`src/rtl/ureg_pkg.sv`:
```
// ---------------------------------------------------------------------------
// ureg_pkg
// Shared definitions for the universal shift register sequencer.
//   op_e    : command op codes. Each value equals the register CTRL code that
//             the command drives (00 hold, 01 shift MSB<LSB, 10 load,
//             11 shift MSB>LSB).
//   fill_e  : serial-in source selection for shift commands.
//   state_e : sequencer FSM states.
//   fill_bit / is_shift : small helpers used by the sequencer datapath.
// ---------------------------------------------------------------------------
package ureg_pkg;

    localparam int UREG_WIDTH      = 8;
    localparam int UREG_CNT_W      = 4;
    localparam int UREG_FIFO_DEPTH = 2;

    typedef enum logic [1:0] {
        OP_WAIT = 2'b00,
        OP_SHL  = 2'b01,
        OP_LOAD = 2'b10,
        OP_SHR  = 2'b11
    } op_e;

    typedef enum logic [1:0] {
        FILL_ZERO = 2'b00,
        FILL_ONE  = 2'b01,
        FILL_EXT  = 2'b10,
        FILL_ROT  = 2'b11
    } fill_e;

    typedef enum logic [1:0] {
        ST_IDLE = 2'b00,
        ST_EXEC = 2'b01,
        ST_DONE = 2'b10
    } state_e;

    // Serial-in bit for a shift given its fill source.
    function automatic logic fill_bit(input fill_e fill, input logic ext, input logic rot);
        logic bit_val;
        case (fill)
            FILL_ZERO: bit_val = 1'b0;
            FILL_ONE:  bit_val = 1'b1;
            FILL_EXT:  bit_val = ext;
            default:   bit_val = rot;
        endcase
        return bit_val;
    endfunction

    function automatic logic is_shift(input op_e op);
        return (op == OP_SHL) || (op == OP_SHR);
    endfunction

endpackage

```
`src/rtl/ureg_cmd_fifo.sv`:
```
// ---------------------------------------------------------------------------
// ureg_cmd_fifo
// Small synchronous command queue. DEPTH must be a power of two (>= 2) so the
// pointers wrap naturally. A push while full is dropped even if a pop happens
// on the same edge; the head word is presented combinationally.
// Ports:
//   clk        in   rising-edge clock
//   rst        in   synchronous active-high reset, empties the queue
//   push       in   write push_data at this edge (ignored when full)
//   push_data  in   DATA_W command word
//   pop        in   drop the head entry at this edge (ignored when empty)
//   head       out  oldest entry
//   full       out  DEPTH entries held
//   empty      out  no entries held
//   count      out  number of entries held
// ---------------------------------------------------------------------------
module ureg_cmd_fifo #(
    parameter int DATA_W = 16,
    parameter int DEPTH  = 2
) (
    input  logic                     clk,
    input  logic                     rst,
    input  logic                     push,
    input  logic [DATA_W-1:0]        push_data,
    input  logic                     pop,
    output logic [DATA_W-1:0]        head,
    output logic                     full,
    output logic                     empty,
    output logic [$clog2(DEPTH):0]   count
);

    localparam int PTR_W = $clog2(DEPTH);
    localparam logic [PTR_W:0] FULL_CNT = DEPTH[PTR_W:0];

    logic [DATA_W-1:0] mem [DEPTH];
    logic [PTR_W-1:0]  wr_ptr;
    logic [PTR_W-1:0]  rd_ptr;
    logic [PTR_W:0]    count_q;
    logic              do_push;
    logic              do_pop;

    assign full    = (count_q == FULL_CNT);
    assign empty   = (count_q == '0);
    assign count   = count_q;
    assign head    = mem[rd_ptr];
    assign do_push = push && !full;
    assign do_pop  = pop && !empty;

    // NOTE: state registers use non-blocking assignments so every flop samples
    // pre-edge values regardless of statement order.
    always_ff @(posedge clk) begin
        if (rst) begin
            wr_ptr  <= '0;
            rd_ptr  <= '0;
            count_q <= '0;
        end else begin
            if (do_push) wr_ptr <= wr_ptr + 1'b1;
            if (do_pop)  rd_ptr <= rd_ptr + 1'b1;
            case ({do_push, do_pop})
                2'b10:   count_q <= count_q + 1'b1;
                2'b01:   count_q <= count_q - 1'b1;
                default: count_q <= count_q;
            endcase
        end
    end

    // NOTE: the storage array has no reset; the empty flag guarantees stale
    // words are never consumed, and leaving it unreset keeps it plain RAM.
    always_ff @(posedge clk) begin
        if (do_push) mem[wr_ptr] <= push_data;
    end

endmodule

```
`src/rtl/ureg_seq_ctrl.sv`:
```
// ---------------------------------------------------------------------------
// ureg_seq_ctrl
// Command sequencer for an 8-bit universal shift register. Commands (WAIT,
// SHL, LOAD, SHR) arrive over a valid/ready handshake into a small queue and
// are executed one at a time: IDLE pops a command, EXEC drives the register
// for the requested number of cycles, DONE pulses done for one cycle.
// Ports:
//   clk         in   sole clock, rising edge
//   rst_n       in   synchronous reset, ACTIVE HIGH (name fixed by the harness)
//   ena         in   global enable; low freezes all state and idles outputs
//   cmd_valid   in   command present
//   cmd_ready   out  queue can accept (!full & ena & !rst_n)
//   cmd_op      in   00 WAIT, 01 SHL, 10 LOAD, 11 SHR
//   cmd_cnt     in   execute cycles for WAIT/SHL/SHR (ignored for LOAD)
//   cmd_fill    in   serial-in source: 00 zero, 01 one, 10 ext_sin, 11 rotate
//   cmd_data    in   parallel value for LOAD
//   ext_sin     in   external serial bit
//   reg_q       in   current register contents
//   reg_ctrl    out  register mode select
//   reg_sin     out  register serial input
//   reg_d       out  register parallel input
//   reg_en      out  register clock enable
//   sout        out  bit leaving the register this cycle
//   sout_valid  out  sout meaningful (SHL/SHR execute cycles)
//   busy        out  command in flight or queued
//   done        out  one-cycle pulse at the end of each command
// ---------------------------------------------------------------------------
module ureg_seq_ctrl
    import ureg_pkg::*;
#(
    parameter int WIDTH      = UREG_WIDTH,
    parameter int CNT_W      = UREG_CNT_W,
    parameter int FIFO_DEPTH = UREG_FIFO_DEPTH
) (
    input  logic              clk,
    input  logic              rst_n,
    input  logic              ena,
    input  logic              cmd_valid,
    output logic              cmd_ready,
    input  logic [1:0]        cmd_op,
    input  logic [CNT_W-1:0]  cmd_cnt,
    input  logic [1:0]        cmd_fill,
    input  logic [WIDTH-1:0]  cmd_data,
    input  logic              ext_sin,
    input  logic [WIDTH-1:0]  reg_q,
    output logic [1:0]        reg_ctrl,
    output logic              reg_sin,
    output logic [WIDTH-1:0]  reg_d,
    output logic              reg_en,
    output logic              sout,
    output logic              sout_valid,
    output logic              busy,
    output logic              done
);

    // Queue word layout: {op, cnt, fill, data}
    localparam int CMD_W = 2 + CNT_W + 2 + WIDTH;
    localparam int QC_W  = $clog2(FIFO_DEPTH) + 1;

    logic [CMD_W-1:0] push_word;
    logic [CMD_W-1:0] head_word;
    logic             fifo_full;
    logic             fifo_empty;
    logic [QC_W-1:0]  fifo_count;
    logic [QC_W-1:0]  count_after;
    logic             push;
    logic             pop;

    op_e              head_op;
    fill_e            head_fill;
    logic [CNT_W-1:0] head_cnt;
    logic [WIDTH-1:0] head_data;

    state_e           state;
    logic [CNT_W-1:0] counter;
    op_e              ex_op;
    fill_e            ex_fill;

    op_e              ctrl_q;
    logic             sin_q;
    logic [WIDTH-1:0] d_q;
    logic             en_q;
    logic             sv_q;
    logic             busy_q;
    logic             done_q;

    logic             rot_entry;
    logic             rot_next;
    logic             reg_q_unused;

    // ------------------------------------------------------------------
    // Command queue
    // ------------------------------------------------------------------
    assign cmd_ready = !fifo_full && ena && !rst_n;
    assign push      = cmd_valid && cmd_ready;
    assign pop       = ena && !rst_n && (state == ST_IDLE) && !fifo_empty;
    assign push_word = {cmd_op, cmd_cnt, cmd_fill, cmd_data};

    ureg_cmd_fifo #(
        .DATA_W (CMD_W),
        .DEPTH  (FIFO_DEPTH)
    ) u_fifo (
        .clk       (clk),
        .rst       (rst_n),
        .push      (push),
        .push_data (push_word),
        .pop       (pop),
        .head      (head_word),
        .full      (fifo_full),
        .empty     (fifo_empty),
        .count     (fifo_count)
    );

    assign head_op   = op_e'(head_word[CMD_W-1 -: 2]);
    assign head_cnt  = head_word[WIDTH+2 +: CNT_W];
    assign head_fill = fill_e'(head_word[WIDTH +: 2]);
    assign head_data = head_word[WIDTH-1:0];

    // Queue occupancy after this edge, used to register busy.
    // NOTE: every always_comb output gets a default first so no path leaves
    // it unassigned and infers a latch.
    always_comb begin
        count_after = fifo_count;
        if (push && !pop)      count_after = fifo_count + 1'b1;
        else if (pop && !push) count_after = fifo_count - 1'b1;
    end

    // reg_sin is registered, so the rotate bit must be the one that sits at
    // the exit end of the register during the coming cycle. On entry from
    // IDLE the register is idle, so that is the current exit bit; while
    // shifting it is the bit one position in from the exit end.
    always_comb begin
        rot_entry = (head_op == OP_SHR) ? reg_q[0] : reg_q[WIDTH-1];
        rot_next  = (ex_op   == OP_SHR) ? reg_q[1] : reg_q[WIDTH-2];
    end

    // Explicit sink for reg_q bits the sequencer never inspects.
    assign reg_q_unused = &{1'b0, reg_q};

    // ------------------------------------------------------------------
    // Sequencer FSM with registered outputs. Output registers hold the
    // values for the state being entered; they default to idle and the
    // state arms override them. FILL_EXT samples ext_sin one edge ahead.
    // ------------------------------------------------------------------
    always_ff @(posedge clk) begin
        if (rst_n) begin
            state   <= ST_IDLE;
            counter <= '0;
            ex_op   <= OP_WAIT;
            ex_fill <= FILL_ZERO;
            ctrl_q  <= OP_WAIT;
            sin_q   <= 1'b0;
            d_q     <= '0;
            en_q    <= 1'b0;
            sv_q    <= 1'b0;
            busy_q  <= 1'b0;
            done_q  <= 1'b0;
        end else if (ena) begin
            ctrl_q <= OP_WAIT;
            sin_q  <= 1'b0;
            d_q    <= '0;
            en_q   <= 1'b0;
            sv_q   <= 1'b0;
            done_q <= 1'b0;
            busy_q <= (count_after != '0);

            case (state)
                ST_IDLE: begin
                    if (!fifo_empty) begin
                        ex_op   <= head_op;
                        ex_fill <= head_fill;
                        busy_q  <= 1'b1;
                        if (head_op == OP_LOAD) begin
                            counter <= CNT_W'(1);
                            state   <= ST_EXEC;
                            en_q    <= 1'b1;
                            ctrl_q  <= OP_LOAD;
                            d_q     <= head_data;
                        end else if (head_cnt == '0) begin
                            // Zero-length command: skip EXEC, still report done.
                            counter <= '0;
                            state   <= ST_DONE;
                            done_q  <= 1'b1;
                        end else begin
                            counter <= head_cnt;
                            state   <= ST_EXEC;
                            en_q    <= 1'b1;
                            ctrl_q  <= head_op;
                            sv_q    <= is_shift(head_op);
                            sin_q   <= is_shift(head_op) &&
                                       fill_bit(head_fill, ext_sin, rot_entry);
                        end
                    end
                end

                ST_EXEC: begin
                    counter <= counter - CNT_W'(1);
                    busy_q  <= 1'b1;
                    if (counter == CNT_W'(1)) begin
                        state  <= ST_DONE;
                        done_q <= 1'b1;
                    end else begin
                        en_q   <= 1'b1;
                        ctrl_q <= ex_op;
                        sv_q   <= is_shift(ex_op);
                        sin_q  <= is_shift(ex_op) &&
                                  fill_bit(ex_fill, ext_sin, rot_next);
                    end
                end

                ST_DONE: begin
                    state <= ST_IDLE;
                end

                default: begin
                    state <= ST_IDLE;
                end
            endcase
        end
    end

    // ------------------------------------------------------------------
    // Outputs. ena gates the register-facing flops directly so the
    // register never advances during a cycle in which the FSM is frozen,
    // and a suppressed done pulse reappears once ena returns.
    // ------------------------------------------------------------------
    assign reg_en     = en_q && ena;
    assign reg_ctrl   = ena ? ctrl_q : OP_WAIT;
    assign reg_d      = ena ? d_q : '0;
    assign reg_sin    = sin_q && ena;
    assign sout_valid = sv_q && ena;
    assign done       = done_q && ena;
    assign busy       = busy_q;
    assign sout       = sout_valid && ((ex_op == OP_SHR) ? reg_q[0] : reg_q[WIDTH-1]);

endmodule

```
`config.mk`:
```
export PLATFORM = asap7
export DESIGN_NAME = ureg_seq_ctrl
export DESIGN_NICKNAME = d
export VERILOG_FILES = /design/src/rtl/ureg_pkg.sv /design/src/rtl/ureg_cmd_fifo.sv /design/src/rtl/ureg_seq_ctrl.sv
export SDC_FILE = /design/constraint.sdc
export NUM_CORES = 1
export LEC_CHECK = 0
export ABC_CLOCK_PERIOD_IN_PS = 720
export BUFFER_PORTS_ARGS = -buffer_cell BUFx2_ASAP7_75t_R
export CAP_MARGIN = 20
export CELL_PAD_IN_SITES_DETAIL_PLACEMENT = 1
export CELL_PAD_IN_SITES_GLOBAL_PLACEMENT = 1
export CORE_ASPECT_RATIO = 1.5
export CORE_MARGIN = 1.2
export CORE_UTILIZATION = 30
export CORNER = WC
export CTS_CLUSTER_DIAMETER = 50
export CTS_CLUSTER_SIZE = 40
export DETAILED_ROUTE_END_ITERATION = 6
export PLACE_DENSITY_LB_ADDON = 0.1
export SYNTH_ARGS = -nofsm -noshare
export SYNTH_HDL_FRONTEND = slang
export SYNTH_HIERARCHICAL = 1
export SYNTH_MINIMUM_KEEP_SIZE = 0
export SYNTH_SLANG_ARGS = --single-unit
```
`constraint.sdc`:
```
# times in ps, capacitances in fF
create_clock -name clk -period 720 [get_ports clk]
set_clock_uncertainty 20 [all_clocks]
set_input_delay 72 -clock clk [delete_from_list [all_inputs] [get_ports clk]]
set_output_delay 72 -clock clk [all_outputs]
set_load 2 [all_outputs]
```
-- Yosys cells after proc, flatten, opt, wreduce, memory -nomap -nowiden
Memory sizes are Yosys's and may differ from the RTL's. A register that Yosys moved wholly into a read port is not among the register bits.
Cells that the tools add are included.
- reductions and logical operators: 35
- $add $sub $neg: 5
- mux-type cells: 63
- eq/ne operators: 16
- bitwise logic cells: 1
- operators by type and width (kind ; number):
    $mux 1 ; 34
    $mux 8 ; 4
    $mux 2 ; 11
    $logic_and 1x1->1 ; 17
    $eq 2x2->1 const B ; 7
    $eq 2x1->1 const B ; 6
    $mux 4 ; 3
    $pmux 2 s2 ; 3
    $pmux 1 s2 ; 5
    $reduce_and 3->1 ; 3
    $logic_not 2->1 ; 4
    $pmux 4 s2 ; 1
    $pmux 1 s3 ; 2
    $reduce_bool 2->1 ; 3
    $logic_not 1->1 ; 5
    $eq 4x1->1 const B ; 1
    $logic_not 4->1 ; 1
    $ne 2x2->1 const B ; 2
    $sub 4x1->4 const B ; 1
    $add 1x1->1 const B ; 2
    $add 2x1->2 const B ; 1
    $logic_or 1x1->1 ; 2
    $sub 2x1->2 const B ; 1
    $not 1->1 ; 1
- memory bits (writable): 32
- output and inout bits: 17
- input bits: 29
- memories: 1
- register bits: 29
- memories (memory ; depth ; bits a word ; rd ports ; clocked after memory_dff ; write ports ; RTL line ; text):
    u_fifo.mem ; 2 ; 16 ; 1 ; 1 ; 1 ; ureg_cmd_fifo.sv:35 ; logic [DATA_W-1:0] mem [DEPTH];

-- Longest topological paths before layout
Gate-level depths: netlist (run 1).
- depth after elaboration: 14
- mapped depth: 10

-- Modules after synthesis
The synthesis (run 1) kept the hierarchy.
- by module, submodules not included (module ; area each (um^2) ; cells each ; times used):
    ureg_cmd_fifo ; 24.494 ; 187 ; 1
    ureg_seq_ctrl ; 22.293 ; 187 ; 1

-- Worst setup path before layout (run 1)
Ideal clock, no wire load.
- path type: reg2reg
- from: reg u_fifo.count_q[1] (netlist: u_fifo/count[1])
- to: mem u_fifo.mem[1][0]
- buffers on the path: 1
- path slack: 207.8 ps
- arrival time: 464.0 ps
- stages on the path, launching flop included: 11
- data required time: 671.8 ps
- cell sequence: DFFHQNx1 > INVx3 > NAND2x1 > INVx1 > OR4x1 > INVx4 > INVx1 > AO211x2 > BUFx4f > NAND2x1 > OA21x2
- longest elaborated chain between the ends: 8
- ends and longest elaborated chain (element ; RTL line ; text):
    start, declared ; ureg_cmd_fifo.sv:38 ; logic [PTR_W:0] count_q;
    start signal, assigned ; ureg_cmd_fifo.sv:60 ; 2'b10: count_q <= count_q + 1'b1;
    start signal, assigned ; ureg_cmd_fifo.sv:61 ; 2'b01: count_q <= count_q - 1'b1;
    start signal, assigned ; ureg_cmd_fifo.sv:62 ; default: count_q <= count_q;
    $eq 2x2->1 ; ureg_cmd_fifo.sv:42 ; assign full = (count_q == FULL_CNT);
    named net fifo_full ; ureg_seq_ctrl.sv:62 ; logic fifo_full;
    $logic_not 1->1 ; ureg_seq_ctrl.sv:94 ; assign cmd_ready = !fifo_full && ena && !rst_n;
    $logic_and 1x1->1 (2 in series) ; ureg_seq_ctrl.sv:94 ;
    $logic_and 1x1->1 ; ureg_seq_ctrl.sv:95 ; assign push = cmd_valid && cmd_ready;
    named net push ; ureg_seq_ctrl.sv:66 ; logic push;
    $logic_and 1x1->1 ; ureg_cmd_fifo.sv:46 ; assign do_push = push && !full;
    $mux 1 ; ureg_cmd_fifo.sv:70 ; if (do_push) mem[wr_ptr] <= push_data;
    $mux 1 (not written as such) ; ureg_cmd_fifo.sv:70 ;
    end, declared ; ureg_cmd_fifo.sv:35 ;
The timed path passes the listed nets, and every way through them passes these cells.

-- Worst setup path in the final report (run 1)
- from: reg u_fifo.count_q[1] (netlist: u_fifo/count[1])
- to: mem u_fifo.mem[1][12]
Same word-level chain as after synthesis.

==> flow_summary.json, run 1 <==
{
  "grt_max_degree": 33,
  "tns_ps": 0,
  "rr_worst_depth": 10,
  "r2r_start": "u_fifo/count[1]",
  "globalplace.congestion": 0.542,
  "syn_inst": 374,
  "vias": 3065,
  "grt_pass1_wl_um": 1470,
  "rows": 56,
  "grt_use_m4_pct": 1.63,
  "synth_area_leader_cell": "DFFHQNx1",
  "fillers": 917,
  "grt_use_m3_pct": 10.2,
  "p_leak_uw": 0.634,
  "synth_most_common_cell": "DFFHQNx1",
  "worst_setup_path_start_kind": "flop",
  "drtIter0Drc": 54,
  "ys.flop_type": "DFFHQNx1",
  "layout_worst_path_cycle_share_pct": 81.9,
  "ys_top_cells_by_count": "61 x DFFHQNx1, 51 x NAND2x1, 42 x INVx1, 41 x OA21x2, 26 x NOR2x1",
  "dp_slack_ps": 133,
  "max_freq_ghz": 1.70,
  "cts_inserted_buffers": 9,
  "io_buffers": 41,
  "postSynthAreaPerCell_um2": 0.125,
  "firstDrtPassIters": 3,
  "final.setup.worst_slack_ps": 130,
  "drv_slew": 0,
  "ys_top_cells_by_area": "DFFHQNx1 38%, NAND2x1 9.5%, OA21x2 8.9%, NOR2x1 4.9%, INVx1 3.9%",
  "grt_usage_pct": 5.06,
  "drive_gt1_share_pct": 42.4,
  "grt_pass1_vias": 3029,
  "avgRoutedWirePerCell_um": 1.70,
  "htreeDepth": 3,
  "clkSinkCount": 61,
  "seqCellArea_um2": 17.8,
  "ys_warn_count": 33,
  "ctsResizeCount": 0,
  "avgViaCountPerCell": 5.82,
  "clk_pin_slew_ps": 35,
  "yosysSeqAreaShare_pct": 38.0,
  "worstSkewPairLatency_ps": 91,
  "root_buffer": "BUFx4",
  "crit_arrival_ps": 641,
  "drv_cap": 0,
  "multiInputGateArea_um2": 22.9,
  "cts_tree": "done",
  "antenna_left": 0,
  "path_class": "reg -> reg",
  "cts_buffer_depth": 2,
  "synth.distinct_cells": 33,
  "netlist_area_um2": 46.8,
  "fp.dieW_um": 12.6,
  "hold_path_class": "in -> reg",
  "routed_wl_um": 895,
  "required_ps": 771,
  "r2r_setup_slack_ps": 130,
  "chipHeight_um": 17.7,
  "grt_setup_unrepaired": "false",
  "core-area_um2": 153,
  "area_delta_synth_final_pct": 13.6,
  "total_power_uw": 230,
  "num_antenna_cells": 0,
  "io_pins": 46,
  "endpoint_kind": "flop",
  "hpwl_um": 667,
  "status": "finished clean",
  "busiest_layer": "M2",
  "syn_nets": 403,
  "min-delay-start": "rst_n",
  "synth_top_area_share_pct": 38.0,
  "fin_nets": 439,
  "relSlewSlack_pct": 51.8,
  "synthArstFlopShare_pct": 0,
  "setup_violations": 0,
  "hold_buffers": 16,
  "cts_setup_buffers": 0,
  "dieArea_um2": 223,
  "cellPowerDensity_nw_per_um2": 4320,
  "worst_ir_drop_vdd_uv": 1360,
  "utilization_pct": 34.6,
  "use_m2_pct": 10.8,
  "r2r-end": "u_fifo/mem[1][12]",
  "drc": 0,
  "synth_seq_cells": 61,
  "finalCriticalPeriod_ps": 590,
  "crit_fanout": 16,
  "worst_slew_pin_slew_ps": 154,
  "start_util_pct": 30.5,
  "whs_endpoint": "counter[2]",
  "hold_depth": 2,
  "grt_overflow": 0,
  "finalHoldViolCount": 0
}
-- flip-flops by register name, summed over array words and instances (netlist names), 2 cells and up, named ones only --
signal	flops
state	2
ex_op	2
u_fifo/count	2
d_q	8
counter	4
u_fifo/mem	32
ex_fill	2
-- critical path: stages (launching register included) --
cell and delay [ps]:
DFFHQNx1 110, INVx3 34, NAND2x1 38, INVx1 27, OR4x1 82, INVx4 30, INVx1 27, AO211x2 74
BUFx3 65, NAND2x1 23, OA21x2 34
-- cells in the final DEF (no fill, tap or decap), types with 5 or more instances in the layout --
| cell | n |
|---|---|
| BUFx2 | 59 |
| AOI211x1 | 7 |
| INVx3 | 5 |
| AO21x1 | 15 |
| NOR2x1 | 26 |
| DFFHQNx1 | 60 |
| OA21x2 | 41 |
| OA211x2 | 13 |
| AO32x1 | 10 |
| BUFx4 | 9 |
| AO21x2 | 14 |
| NAND2x1 | 51 |
| AND3x1 | 10 |
| AND2x2 | 15 |
| INVx1 | 42 |
-- final cells by class --
type	instances	area share, %
Inverter	49	4.39
Multi-Input combinational cell	227	43.2
Timing Repair Buffer	62	8.64
Clock buffer	11	3.37
Tap cell	112	6.14
Sequential cell	61	33.5
Clock inverter	5	0.823
-- layer usage --
metal | vias to the layer above | wire length [µm]
M1 | 1301 | -
M2 | 1642 | 374
M3 | 98 | 445
M4 | 24 | 43
M5 | 0 | 32
M6 | 0 | 0
M7 | - | 0
-- worst max path at each step --
stage	startpoint	end	slack [ps]	cells past startpoint
after detailed placement	u_fifo/count[1]	u_fifo/mem[1][12]	133	10
after floorplan	u_fifo/count[1]	u_fifo/mem[1][0]	208	10
after CTS	u_fifo/count[1]	u_fifo/mem[1][12]	126	10
final	u_fifo/count[1]	u_fifo/mem[1][12]	130	10
after global placement	u_fifo/count[1]	u_fifo/mem[1][0]	139	10
after global routing	u_fifo/count[1]	u_fifo/mem[1][12]	99	10
-- power by group --
| part | switching, µW | internal [µW] |
|---|---|---|
| clock network | 32.8 | 42.3 |
| registers | 8.44 | 96.7 |
| logic | 20.6 | 28.4 |
-- per-stage QoR --
step	area, µm²	hold WS, ps	std cells
2_1_floorplan	46.8	47.0	374
5_1_grt	53.2	6.80	527
6_report	53.2	5.49	527
4_1_cts	53.2	4.56	527
3_3_place_gp	49.8	69.8	495
3_5_place_dp	49.8	68.6	495
-- cells by family after synthesis --
logic type | Yosys count | synth area share, %
flops | 61 | 38.0
compound gates | 109 | 26.1
buf+inv | 86 | 12.9
xor+xnor | 1 | 0.343
simple gates | 117 | 22.6
No activity file was read; power rests on OpenSTA's default activity.
==> run 2, diff against run 1 <==
Settings changed: ABC_CLOCK_PERIOD_IN_PS 720 to 577.
Clock period 720 ps to 577 ps, I/O delays scaled along.
==> run 2 against run 1 <==
  * Cell count rose by 2.8%
  * Utilization up 1.1 points
  * First-iteration DRC count rose by 19%
  * Sequential power grew 25%
  * Die area unchanged
  * Global-route usage is essentially flat
  * Largest cell class unchanged
  * Highest routed layer unchanged
==> flow_summary.json, run 2 (synthesis results as in run 1) <==
{
  "status": "finished clean",
  "largest_register": "u_fifo/mem",
  "grt_pass1_wl_um": 1480,
  "firstDrtPassIters": 4,
  "total_power_uw": 284,
  "globalplace.congestion": 0.541,
  "dieArea_um2": 223,
  "clkSinkCount": 61,
  "clk_pin_slew_ps": 36,
  "cts_buffer_depth": 2,
  "tns_ps": 0,
  "drv_cap": 0,
  "worstSkewPairLatency_ps": 94,
  "rr_worst_depth": 10,
  "io_pins": 46,
  "p_leak_uw": 0.651,
  "worst_setup_path_start_kind": "flop",
  "r2r_setup_slack_ps": 45,
  "chipHeight_um": 17.7,
  "avgRoutedWirePerCell_um": 1.69,
  "grt_pass1_vias": 3102,
  "cts_inserted_buffers": 9,
  "finalHoldViolCount": 0,
  "worst_ir_drop_vdd_uv": 1220,
  "drive_gt1_share_pct": 44.4,
  "path_class": "reg -> reg",
  "relSlewSlack_pct": 52.7,
  "crit_start": "u_fifo/count[1]",
  "setup_violations": 0,
  "fp.dieW_um": 12.6,
  "layout_worst_path_cycle_share_pct": 92.1,
  "grt_max_degree": 33,
  "critical_path.endpoint": "u_fifo/mem[1][6]",
  "rows": 56,
  "area_delta_synth_final_pct": 17.4,
  "top_regs": "u_fifo/mem: 32 flops, d_q: 8 flops, counter: 4 flops",
  "cts_tree": "done",
  "finalCriticalPeriod_ps": 532,
  "grt_usage_pct": 5.10,
  "root_buffer": "BUFx4",
  "crit_fanout": 16,
  "cellPowerDensity_nw_per_um2": 5180,
  "mostFrequentLayoutCell": "BUFx2",
  "fin_nets": 454,
  "max_freq_ghz": 1.88,
  "htreeDepth": 3,
  "r2r-end": "u_fifo/mem[1][6]",
  "antenna_left": 0,
  "hpwl_um": 669,
  "layout_common_cells": "74 x BUFx2, 60 x DFFHQNx1, 51 x NAND2x1, 42 x INVx1, 41 x OA21x2",
  "largest_register_ffs": 32,
  "io_buffers": 41,
  "grt_overflow": 0,
  "crit_arrival_ps": 587,
  "start_util_pct": 30.5,
  "drtIter0Drc": 64,
  "vias": 3114,
  "required_ps": 633,
  "cts_setup_buffers": 0,
  "core-area_um2": 153,
  "worst_slew_pin_slew_ps": 151,
  "grt_setup_unrepaired": "false",
  "hold_path_class": "in -> reg",
  "ctsResizeCount": 0,
  "r2r_start": "u_fifo/count[1]",
  "num_antenna_cells": 0,
  "drv_slew": 0,
  "routed_wl_um": 918,
  "avgViaCountPerCell": 5.75,
  "drc": 0,
  "endpoint_kind": "flop"
}
run 2: cell types whose count changed in the layout (fill, tap and decap cells not counted), sizes merged:
cell     delta
BUF        +15
CKINVDC     +3
INV         -3
run 2: per-stage QoR:
stage | cells | instance area, µm² | worst slack (ps) | util [%] | hold WS (ps)
final | 542 | 54.9 | 45.4 | 35.8 | 5.03
after global routing | 542 | 54.9 | 21.5 | 35.8 | 0.238
after CTS | 534 | 54.3 | 42.8 | 35.4 | 0.00176
after detailed placement | 499 | 50.2 | 44.8 | 32.7 | 68.8
after global placement | 499 | 50.2 | 49.2 | 32.7 | 70.0
after floorplan | 374 | 46.8 | 64.8 | - | 32.7
run 2: metal layers:
layer  vias up  global-route usage [%]  part of all wire [%]  routed length [µm]
M6           0                       0                     0                   0
M2        1685                    10.6                    42                 387
M5           0                    2.27                   3.6                  33
M7           -                       0                     0                   0
M3          70                    10.4                    50                 462
M1        1331                       -                     -                   -
M4          28                    1.47                   3.9                  36
run 2: power by group:
| group | leakage [µW] | internal [µW] | switching, µW |
|---|---|---|---|
| clock | 0.0380 | 46.1 | 43.7 |
| sequential | 0.177 | 121 | 10.5 |
| combinational | 0.436 | 36.5 | 26.4 |
| total | 0.651 | 203 | 80.6 |
run 2: cell type report:
type / count / area, µm²
Clock inverter: 5 / 1.17
Sequential cell: 61 / 17.8
Clock buffer: 11 / 1.56
Multi-Input combinational cell: 227 / 22.9
Timing Repair Buffer: 77 / 5.83
Inverter: 49 / 2.33
Fill cell: 929 / 98.6
Tap cell: 112 / 3.27
run 2: repair_timing:
action / 4_1_cts / 5_1_grt
endpoints found under the hold margin: 38 / 12
hold buffers: 19 / 8
setup endpoints to repair: 0 / 0
run 2: critical path: stages (launching register included):
cell and delay (ps):
DFFHQNx1 110, INVx3 20, NAND2x1 33, INVx1 24
OR4x1 81, INVx4 30, INVx1 26, AO211x2 60
BUFx6f 49, NAND2x1 21, OA21x2 34
run 2: how the worst min path moves through the flow:
stage | startpoint | endpoint | slack [ps] | cells after the start
global route | cmd_cnt[0] | u_fifo/mem[1][10] | 0.2 | 3
CTS | cmd_data[4] | u_fifo/mem[1][4] | 0.002 | 3
floorplan | rst_n | u_fifo/count[0] | 33 | 1
global placement | sin_q | sin_q | 70 | 1
detailed placement | sin_q | sin_q | 69 | 1
finish | cmd_cnt[3] | u_fifo/mem[1][13] | 5 | 3
